### config.mk
export PLATFORM = asap7
export DESIGN_NAME = io_arbiter
export DESIGN_NICKNAME = d
export VERILOG_FILES = /design/src/rtl/io_arbiter.sv
export SDC_FILE = /design/constraint.sdc
export NUM_CORES = 1
export LEC_CHECK = 0
export BUFFER_PORTS_ARGS = -buffer_cell BUFx4_ASAP7_75t_R
export CAP_MARGIN = 10
export CORE_MARGIN = 1
export CORE_UTILIZATION = 30
export CORNER = TC
export DETAILED_ROUTE_END_ITERATION = 16
export HOLD_SLACK_MARGIN = 10.0
export PLACE_DENSITY_LB_ADDON = 0.1
export SYNTH_ARGS = -nofsm -noshare
export SYNTH_HDL_FRONTEND = slang
export SYNTH_SLANG_ARGS = --single-unit
export TNS_END_PERCENT = 1
### constraint.sdc
# times in ps, capacitances in fF
create_clock -name clk -period 580 [get_ports clk]
set_input_delay 58 -clock clk [delete_from_list [all_inputs] [get_ports clk]]
set_output_delay 58 -clock clk [all_outputs]
set_load 2 [all_outputs]
### src/rtl/io_arbiter.sv
// Two-port round-robin arbiter sharing the io peripheral port; fixed-length transactions with ack.
// Define IOARB_PRIO_EN to replace round-robin with fixed priority (port 0 wins ties in IDLE).
module io_arbiter #(
   parameter int ADDR_W = 16,
   parameter int DATA_W = 16,
   parameter int IO_LAT = 1
) (
   input  logic              clk,
   input  logic              sync_rst,
   input  logic              r0_req,
   input  logic              r0_write,
   input  logic [ADDR_W-1:0] r0_addr,
   input  logic [DATA_W-1:0] r0_wdata,
   output logic              r0_ack,
   output logic [DATA_W-1:0] r0_rdata,
   input  logic              r1_req,
   input  logic              r1_write,
   input  logic [ADDR_W-1:0] r1_addr,
   input  logic [DATA_W-1:0] r1_wdata,
   output logic              r1_ack,
   output logic [DATA_W-1:0] r1_rdata,
   output logic [ADDR_W-1:0] io_addr,
   output logic [DATA_W-1:0] io_data,
   output logic              io_write,
   input  logic [DATA_W-1:0] io_data_out,
   output logic              busy,
   output logic              grant_id
);

   generate
      if (IO_LAT < 1 || IO_LAT > 15) begin : g_lat_check
         $error("io_arbiter: IO_LAT must be in the range 1..15");
      end
   endgenerate

   localparam logic [3:0] LAT4 = 4'(IO_LAT);

   typedef enum logic [1:0] {IDLE, ISSUE, WAIT, ACK} state_t;

   state_t              state_q, state_d;
   logic [3:0]          cnt_q, cnt_d;
   logic                grant_id_q, grant_id_d;
   logic                write_q, write_d;
   logic [ADDR_W-1:0]   io_addr_q, io_addr_d;
   logic [DATA_W-1:0]   io_data_q, io_data_d;
   logic [DATA_W-1:0]   r0_rdata_q, r0_rdata_d;
   logic [DATA_W-1:0]   r1_rdata_q, r1_rdata_d;
`ifndef IOARB_PRIO_EN
   logic                last_grant_q, last_grant_d;
`endif

   logic                idle_win;
   logic                do_grant;
   logic                grant_sel;
   logic                other_id;

   // IDLE winner: a lone requester wins; ties go to the port that did not win last time
   always_comb begin
      idle_win = r1_req;
      if (r0_req && r1_req) begin
`ifdef IOARB_PRIO_EN
         idle_win = 1'b0;
`else
         idle_win = ~last_grant_q;
`endif
      end
   end

   always_comb begin
      state_d    = state_q;
      cnt_d      = cnt_q;
      grant_id_d = grant_id_q;
      write_d    = write_q;
      io_addr_d  = io_addr_q;
      io_data_d  = io_data_q;
      r0_rdata_d = r0_rdata_q;
      r1_rdata_d = r1_rdata_q;
`ifndef IOARB_PRIO_EN
      last_grant_d = last_grant_q;
`endif
      do_grant  = 1'b0;
      grant_sel = idle_win;
      other_id  = ~grant_id_q;

      case (state_q)
         IDLE: begin
            if (r0_req || r1_req) begin
               do_grant  = 1'b1;
               grant_sel = idle_win;
            end
         end
         ISSUE: begin
            cnt_d   = LAT4;
            state_d = WAIT;
         end
         WAIT: begin
            if (cnt_q == 4'd1) begin
               if (!write_q) begin
                  if (grant_id_q) r1_rdata_d = io_data_out;
                  else            r0_rdata_d = io_data_out;
               end
               state_d = ACK;
            end else begin
               cnt_d = cnt_q - 4'd1;
            end
         end
         ACK: begin
            // The port being acked is ignored here, so the other port can follow without an IDLE gap
            if (other_id ? r1_req : r0_req) begin
               do_grant  = 1'b1;
               grant_sel = other_id;
            end else begin
               state_d = IDLE;
            end
         end
         default: state_d = IDLE;
      endcase

      if (do_grant) begin
         state_d    = ISSUE;
         grant_id_d = grant_sel;
         write_d    = grant_sel ? r1_write : r0_write;
         io_addr_d  = grant_sel ? r1_addr  : r0_addr;
         io_data_d  = grant_sel ? r1_wdata : r0_wdata;
`ifndef IOARB_PRIO_EN
         last_grant_d = grant_sel;
`endif
      end
   end

   always_ff @(posedge clk or posedge sync_rst) begin
      if (sync_rst) begin
         state_q    <= IDLE;
         cnt_q      <= 4'd0;
         grant_id_q <= 1'b0;
         write_q    <= 1'b0;
         io_addr_q  <= '0;
         io_data_q  <= '0;
         r0_rdata_q <= '0;
         r1_rdata_q <= '0;
`ifndef IOARB_PRIO_EN
         last_grant_q <= 1'b1;
`endif
      end else begin
         state_q    <= state_d;
         cnt_q      <= cnt_d;
         grant_id_q <= grant_id_d;
         write_q    <= write_d;
         io_addr_q  <= io_addr_d;
         io_data_q  <= io_data_d;
         r0_rdata_q <= r0_rdata_d;
         r1_rdata_q <= r1_rdata_d;
`ifndef IOARB_PRIO_EN
         last_grant_q <= last_grant_d;
`endif
      end
   end

   assign io_write = (state_q == ISSUE) && write_q;
   assign busy     = (state_q != IDLE);
   assign r0_ack   = (state_q == ACK) && !grant_id_q;
   assign r1_ack   = (state_q == ACK) &&  grant_id_q;
   assign grant_id = grant_id_q;
   assign io_addr  = io_addr_q;
   assign io_data  = io_data_q;
   assign r0_rdata = r0_rdata_q;
   assign r1_rdata = r1_rdata_q;

endmodule

# ---- Word level (Yosys, flattened, before mapping)
# Cells that the tools add are included.
dict set report word_totals {
  reg_bits 73
  inputBits 86
  elab_cells 50
}
dict set report classes {
  add_sub_neg 1
  eq_ne 7
  mux 16
  bitwise_logic 3
  reduce_logical 14
}
# op count
set ops {}
lappend ops {{$mux W16} 2}
lappend ops {{$pmux W4 S2} 1}
lappend ops {{$reduce_and A4 Y1} 2}
lappend ops {{$mux W1} 7}
lappend ops {{$mux W2} 3}
lappend ops {{$ne A3 B3 Y1 const B} 2}
lappend ops {{$pmux W2 S3} 1}
lappend ops {{$eq A2 B2 Y1 const B} 2}
lappend ops {{$eq A4 B1 Y1 const B} 1}
lappend ops {{$logic_and A1 B1 Y1} 4}
lappend ops {{$mux W4} 1}
lappend ops {{$reduce_bool A2 Y1} 2}
lappend ops {{$reduce_bool A4 Y1} 1}
lappend ops {{$sub A4 B1 Y4 const B} 1}
lappend ops {{$not A1 Y1} 3}
lappend ops {{$reduce_and A3 Y1} 1}
lappend ops {{$eq A2 B1 Y1 const B} 1}
lappend ops {{$logic_not A2 Y1} 1}
lappend ops {{$ne A2 B2 Y1 const B} 1}
lappend ops {{$pmux W1 S2} 1}
lappend ops {{$reduce_and A2 Y1} 1}
lappend ops {{$logic_not A1 Y1} 1}
lappend ops {{$logic_or A1 B1 Y1} 1}

# ---- Longest topological paths before layout
# Gate-level depths: netlist (run 1).
dict set report depth {
  ltp_word 5
  mapped_depth 7
}

# ---- Worst setup path after synthesis (run 1)
# No wires, ideal clock.
dict set report synth_timing {
  path_kind {flip-flop to flip-flop}
  from {register state_q[1]}
  to {register io_data_q[0], in the netlist io_data[0]}
  setup_ps 19.0
  arrival_time_ps 245.5
  required_time_ps 561.0
  setup_slack_ps 315.5
  path_stages_with_launch 7
  n_path_buf 2
  synth_period_minus_slack_ps 264.5
  path_cell_list {DFFASRHQNx1 -> NOR2x1 -> BUFx6f -> AO211x2 -> BUFx3 -> AND3x1 -> OA31x2}
}
dict set report synth_between {
  elab_chain_cells 3
  elab_cells_between_ends 5
  classes_between {eq/ne: 1; mux: 3; reduce/logical: 1}
}
# item line
set synth_lines {}
lappend synth_lines {{from (decl)} 40} ;# state_t state_q, state_d;
lappend synth_lines {{from (signal assigned)} 145} ;# state_q <= state_d;
lappend synth_lines {{$eq A2 B2 Y1} 85} ;# case (state_q)
lappend synth_lines {{$mux W1} -}
lappend synth_lines {{$mux W16} 124} ;# io_data_d = grant_sel ? r1_wdata : r0_wdata;
lappend synth_lines {{to (signal assigned)} 150} ;# io_data_q <= io_data_d;
lappend synth_lines {{to (decl)} 45} ;# logic [DATA_W-1:0] io_data_q, io_data_d;
# Parallel ways exist; a longest one is shown, timed or not.
# A chain may end at the register's enable or synchronous reset.

# ---- Worst setup path after layout (run 1)
dict set report layout_timing {
  from {register state_q[1]}
  to {register io_data_q[14], in the netlist io_data[14]}
}
# The elaborated chain is that of the path after synthesis.

==> summary.md, run 1 <==
| Metric | Value |
|---|---|
| Syn avg cell area | `0.152 um^2` |
| Floorplan row count | `55` |
| Hold Path Class | `in -> async` |
| Post-CTS setup buffers | `0` |
| Synth unique cells | `31` |
| Post-Place Setup Slack | `173 ps` |
| Worst Slack Setup Final | `164 ps` |
| Slew headroom | `24.6%` |
| Final non-filler cell total | `771` |
| F_max | `2400 MHz` |
| Hold Buf Count CTS | `0` |
| CP Launch Point | `state_q[1]$_DFFE_PP0P_` |
| H-tree level count | `3` |
| Gate Count Post-Synth | `454` |
| RSZ-0062 raised after global routing | `false` |
| Total track usage | `7.17%` |
| Port Buffers | `154` |
| Post-DP HPWL | `1.21 mm` |
| CP Max Fanout | `37` |
| Wire length on M4 | `143 um` |
| Max Cap Violations | `0` |
| CP Capture Point | `io_data[14]$_DFFE_PP0P_` |
| Drt pass-1 iters | `2` |
| # diodes | `0` |
| Core ar. | `225 um^2` |
| P per Cell Area | `11500 nW/um^2` |
| Final setup fails | `0` |
| Worst Setup End Kind | `register` |
| Syn-to-layout area delta | `29.8%` |
| Required time of the worst setup path | `626 ps` |
| Die footprint | `295 um^2` |
| Wire per inst | `2.25 um` |
| Yosys warns | `1` |
| Vias in the first global route | `4954` |
| Placer Congestion | `0.538` |
| Post-synthesis sequential area ratio | `40.1%` |
| Post_cts resized | `0` |
| Clock Pin Slew Worst Setup and Hold Paths | `23 ps` |
| Outcome | `complete, no violations` |
| M3 WL | `778 um` |
| CTS buffer count | `9` |
| Die width | `17.2 um` |
| Synth top area share | `40.1%` |
| Cell accounting for the most synthesized area | `DFFASRHQNx1` |
| Largest net degree at the start of global routing | `45` |
| Maximum vdd drop | `2.90 mV` |
| # DRC | `0` |
| CTS Sinks | `73` |
| Leak pwr | `61.7 nW` |
| Iter 0 DRT Violations | `65` |
| Vias per Instance | `6.59` |
| RR Endpoint | `io_data[14]$_DFFE_PP0P_` |
| Global route overflow | `0` |
| Mapped Area | `69.0 um^2` |
| Max clock buf depth | `2` |
| R2R Path Start | `state_q[1]$_DFFE_PP0P_` |
| Wl on M2 | `738 um` |
| CTS tree | `built` |
| Root Driver | `BUFx4` |
| Total power | `1.03 mW` |
| Worst EP arrival | `462 ps` |
| Number of synthesized register bits | `73` |
| Worst slew pin tran | `241 ps` |
| Via count | `5079` |
| WS Path Type | `reg -> reg` |
| Placed cell count | `756` |
| Clock Skew | `4.12 ps` |
| Tcrit/Tclk final | `71.7%` |
| Share of layout cells above drive strength 1 | `47.4%` |
| Dominant synthesized flop cell | `DFFASRHQNx1` |
| Setup TNS | `0 ps` |
| Max-slew violations | `0` |
| Register-to-Register Setup Slack | `164 ps` |
| Final hold slack | `28.7 ps` |
| CP startpoint kind | `register` |
| Async set or reset register ratio after synthesis | `100%` |
| Top post-synthesis cells by area | `DFFASRHQNx1 40%, AO211x2 12%, OA31x2 10%, OA21x2 7.4%, INVx1 5.6%` |
| Chip Height | `17.2 um` |
| Reg2reg path depth | `5` |
| Initial Util | `30.7%` |
| Final wirelength | `1.74 mm` |
| Tmin final | `416 ps` |
| Antenna-violating nets left | `0` |
| Final Hold Vio Count | `0` |
| Nets | `743` |
| Clock insertion delay at the later pin of the skew report | `64 ps` |
| I/O Pins | `155` |
| First-pass GRT wire length | `2.71 mm` |
==> metrics by stage <==
| step | area (um^2) | util [%] |
|---|---|---|
| 6_report | 89.6 | 39.9 |
| 5_1_grt | 89.6 | 39.9 |
| 4_1_cts | 89.6 | 39.9 |
| 3_5_place_dp | 87.8 | 39.1 |
| 3_3_place_gp | 87.8 | 39.1 |
| 2_1_floorplan | 72.2 | - |
==> sequential cells by signal, indices dropped and copies added (netlist names) <==
signal        cells
cnt_q             4
r1_rdata         16
io_addr          16
last_grant_q      1
io_data          16
grant_id          1
state_q           2
write_q           1
r0_rdata         16
==> worst min path at each step <==
stage / from / to / depth (start not counted)
after global placement: r0_rdata[0]$_DFFE_PP0P_ / r0_rdata[0]$_DFFE_PP0P_ / 1
after detailed placement: r0_rdata[12]$_DFFE_PP0P_ / r0_rdata[12]$_DFFE_PP0P_ / 1
final: sync_rst / io_addr[8]$_DFFE_PP0P_ / 2
after CTS: sync_rst / io_addr[5]$_DFFE_PP0P_ / 2
after global routing: sync_rst / io_addr[5]$_DFFE_PP0P_ / 2
after floorplan: r0_rdata[0]$_DFFE_PP0P_ / r0_rdata[0]$_DFFE_PP0P_ / 1
==> critical path, stage by stage, from the launching register on <==
cell and delay [ps]:
DFFASRHQNx1 110, NOR2x1 33, BUFx3 73, AO211x2 99
AND3x1 42, OA31x2 27
==> kinds of logic after synthesis <==
logic type	count (synthesis)	synth area share, %
and+or+nand+nor	90	12.2
xor gates and xnor gates	1	0.232
AOI/OAI and AO/OA	155	35.6
buffers and inverters	134	11.8
DFF	73	40.1
other	1	0.0634
==> cell type report <==
| type | count | area (um^2) |
|---|---|---|
| clock buffers | 14 | 1.65 |
| multi-input cells | 246 | 33.2 |
| inverters | 92 | 4.11 |
| well taps | 110 | 3.21 |
| repair buffers | 162 | 16.5 |
| tie cells | 73 | 3.19 |
| flip-flops and latches | 73 | 27.7 |
| fillers | 1093 | 135 |
| clock inverters | 1 | 0.0875 |
==> cells in the final DEF, fill, tap and decap left out, drive strengths merged <==
master	instances
AND3	40
DFFASRHQN	73
OA211	4
AOI21	18
OA31	33
OR4	17
AO32	1
OAI21	1
NOR2	2
AO211	35
AND5	1
TIEHI	73
AO22	1
OR2	1
OA21	50
INV	93
OR3	5
BUF	176
AND4	17
AO21	11
AOI211	1
XOR2	1
NAND2	3
AND2	4
==> cell usage after synthesis (all sizes together), types with 5 or more instances <==
master and instances:
OA21 50, OA31 33, AND4 17, DFFASRHQN 73, AOI21 18, OR4 17, AND3 40, BUF 42
AO21 11, OR3 5, AO211 35, INV 92
==> routing by layer <==
layer / vias up / part of all wire, % / global-route usage [%]
M1: 1909 / - / -
M2: 2813 / 43 / 17.0
M3: 284 / 45 / 13.1
M4: 73 / 8.2 / 2.60
M5: 0 / 4.3 / 2.65
M6: 0 / 0 / 0
M7: - / 0 / 0
==> power breakdown <==
part	internal [mW]	total (mW)	switching (mW)
clock network	0.0521	0.105	0.0524
registers	0.263	0.301	0.0375
logic	0.315	0.620	0.305
(Power assumes the default switching activity.)
==> inputs of run 2 (changes only) <==
ABC_AREA = 1   (was default)
clock period = 360 ps   (was 580 ps; I/O delays follow)
==> run 2 against run 1 <==
Critical path depth grew 3; wire length down 19%; global-route usage decreased by 0.43 points; flip-flop and latch count did not move; clock skew is essentially flat; hold slack worse by 13 ps; non-clock buffer count increased by 88; register-to-register slack got worse by 120 ps; combinational power up 55%; cell area up 2.0%; utilization grew 4.4 points; critical path type unchanged.
==> summary.md, run 2 <==
| Metric | Value |
|---|---|
| Outcome | `complete, no violations` |
| Commonest cells post-synth | `73 x DFFASRHQNx1, 71 x INVx1, 69 x AOI21x1` |
| M3 WL | `680 um` |
| Iter 0 DRT Violations | `30` |
| Final non-filler cell total | `835` |
| Dominant synthesized flop cell | `DFFASRHQNx1` |
| Final wirelength | `1.41 mm` |
| Setup TNS | `0 ps` |
| Syn-to-layout area delta | `45.5%` |
| Gate Count Post-Synth | `413` |
| Logic pwr share | `58.0%` |
| Clock insertion delay at the later pin of the skew report | `63 ps` |
| Wire length on M4 | `132 um` |
| Hold Path Class | `in -> reg` |
| Final Hold Vio Count | `0` |
| CP startpoint kind | `register` |
| Tcrit/Tclk final | `86.9%` |
| Clock Pin Slew Worst Setup and Hold Paths | `23 ps` |
| Crit-path cells | `INVx4 -> NAND2x2 -> NAND2x1 -> AOI21x1 -> BUFx6f -> AND2x2 -> AOI21x1 -> BUFx2` |
| Vias per Instance | `5.56` |
| Post-synthesis sequential area ratio | `44.1%` |
| Vias in the first global route | `4866` |
| P per Cell Area | `18200 nW/um^2` |
| Async set or reset register ratio after synthesis | `100%` |
| Sequential share of power | `31.1%` |
| Clock Skew | `4.14 ps` |
| Placer Congestion | `0.540` |
| Slowest stage cell, crit path | `DFFASRHQNx1` |
| Maximum vdd drop | `4.27 mV` |
| Number of synthesized register bits | `73` |
| Share of layout cells above drive strength 1 | `47.6%` |
| Die footprint | `271 um^2` |
| Fin area | `91.3 um^2` |
| Most frequent cells in the layout | `163 x BUFx4, 87 x BUFx2, 73 x DFFASRHQNx1, 73 x TIEHIx1, 70 x INVx1` |
| Tmin final | `313 ps` |
| Chip Height | `16.5 um` |
| FF/Latch Area | `27.7 um^2` |
| Internal Power | `1.01 mW` |
| Worst Setup End Kind | `register` |
| Largest net degree at the start of global routing | `47` |
| Largest family of logic cells by synthesized area | `simple AND/OR/NAND/NOR gates` |
| Synth unique cells | `25` |
| Wl on M2 | `526 um` |
| Port Buffers | `154` |
| First-pass GRT wire length | `2.31 mm` |
| Synth top area share | `44.1%` |
| Max Cap Violations | `0` |
| Wire per inst | `1.69 um` |
| RSZ-0062 raised after global routing | `false` |
| Syn avg cell area | `0.152 um^2` |
| Core ar. | `206 um^2` |
| Simple-gate share of the synthesized area | `25.9%` |
| Max clock buf depth | `2` |
| Via count | `4645` |
| I/O Pins | `155` |
| H-tree level count | `3` |
| Root Driver | `BUFx4` |
| CTS tree | `built` |
| NetSw | `0.655 mW` |
| Post-DP HPWL | `1.07 mm` |
| Clock group share of total power | `10.9%` |
| Floorplan row count | `53` |
| Worst Slack Setup Final | `47.3 ps` |
| Global route overflow | `0` |
| WS Path Type | `reg -> reg` |
| Post-Place Setup Slack | `71.9 ps` |
| Multi-input gate area | `28.8 um^2` |
| # DRC | `0` |
| Switching share of power | `39.5%` |
| Top post-synthesis cells by area | `DFFASRHQNx1 44%, AOI21x1 13%, NAND3x1 8.2%, NAND2x2 7.2%, OAI21x1 6.7%` |
| # diodes | `0` |
| Filler Cell Count | `1072` |
| Antenna-violating nets left | `0` |
| CTS buffer count | `9` |
| XOR/XNOR Fraction of Synth Area | `0%` |
| Total track usage | `6.73%` |
| Worst EP arrival | `358 ps` |
| Final setup fails | `0` |
| Worst slew pin tran | `115 ps` |
| Compound-Gate Fraction of Synth Area | `20.0%` |
| Yosys warns | `1` |
| Mapped Area | `62.8 um^2` |
| Highest routed layer | `M5` |
| CP delay by family, top | `flip-flops` |
| Most used cell, CP | `AOI21x1` |
| Leak pwr | `66.0 nW` |
| Max-slew violations | `0` |
| F_max | `3200 MHz` |
| Initial Util | `30.4%` |
| Slowest Stage Delay on Critical Path | `88 ps` |
| Slew headroom | `64.1%` |
| Required time of the worst setup path | `406 ps` |
| Drt pass-1 iters | `3` |
| Die width | `16.5 um` |
| Placed Instance Area | `83.3 um^2` |
| CP Max Fanout | `46` |
| CTS Sinks | `73` |
| Most numerous cell in the Yosys netlist | `DFFASRHQNx1` |
| Adder-cell share of the synthesized area | `0%` |
| Nets | `810` |
| Commonest non-fill, non-tap cell in the layout | `BUFx4` |
| Critical path buffers and inverters | `3` |
| Cell accounting for the most synthesized area | `DFFASRHQNx1` |
| Placed cell count | `735` |
## run 2: changes by cell type after synthesis, moves of 25 or more
cell / before / now
AOI21x1: 18 / 69
OA21x2: 50 / 0
AND3x1: 39 / 3
AO211x2: 35 / 0
OAI21x1: 1 / 36
AND2x2: 4 / 37
OA31x2: 33 / 0
NAND3x1: 0 / 32
NAND2x2: 0 / 31
BUFx2: 26 / 1
## run 2: timing repair
| action | 4_1_cts | 5_1_grt |
|---|---|---|
| hold buffers | 83 | 1 |
| setup buffers | 0 | 0 |
| hold endpoints to repair | 85 | 1 |
| gates resized for setup | 0 | 0 |
## run 2: power groups by stage
stage	registers [mW]	clock network, mW	logic (mW)
5_1_grt	0.526	0.195	1.02
6_report	0.516	0.180	0.964
3_3_place_gp	0.524	0	0.871
4_1_cts	0.518	0.186	0.973
3_5_place_dp	0.524	0	0.877
2_1_floorplan	0.513	0	0.628
## run 2: stage by stage
stage / power, mW / hold WS (ps) / util [%]
floorplan: 1.14 / 42.2 / -
global placement: 1.40 / 56.4 / 40.4
detailed placement: 1.40 / 56.9 / 40.4
CTS: 1.68 / 12.2 / 44.2
global route: 1.74 / 10.8 / 44.3
finish: 1.66 / 16.0 / 44.3
## run 2: per-layer routing
metal	global-route usage, %	vias to the layer above
M5	2.61	0
M2	14.2	2500
M7	0	-
M1	-	1840
M6	0	0
M3	13.1	223
M4	3.30	82
## run 2: area by class of cell
type,instances,area share [%]
sequential,73,30.3
multi-input combinational,242,31.5
tap,106,3.38
tie,73,3.50
inverter,75,3.75
clock buffer,16,2.14
timing repair buffer,250,25.4
## run 2: cell families (layout without fill, tap and decap cells)
group,count (synthesis),after routing
AO/OA/AOI/OAI,108,108
AND/OR/NAND/NOR,134,134
flip-flops,73,73
other,1,73
buffers and inverters,97,341
## run 2: path summary, 6_finish.rpt
kind                                         start                       to  slack [ps]  depth (start not counted)
max                           grant_id$_DFFE_PP0P_  io_addr[13]$_DFFE_PP0P_          47                          8
min                                     r0_addr[3]   io_addr[3]$_DFFE_PP0P_          16                          4
max reg2reg                   grant_id$_DFFE_PP0P_  io_addr[13]$_DFFE_PP0P_          47                          8
min reg2reg                r1_rdata[8]$_DFFE_PP0P_  r1_rdata[8]$_DFFE_PP0P_          56                          1
max in group asynchronous                 sync_rst  io_addr[13]$_DFFE_PP0P_         245                          4
min in group asynchronous                 sync_rst   io_addr[9]$_DFFE_PP0P_          17                          3
## run 2: worst min-delay path, stage by stage
cell and delay (ps):
BUFx4 23, NAND2x2 11, AOI21x1 9, BUFx2 17
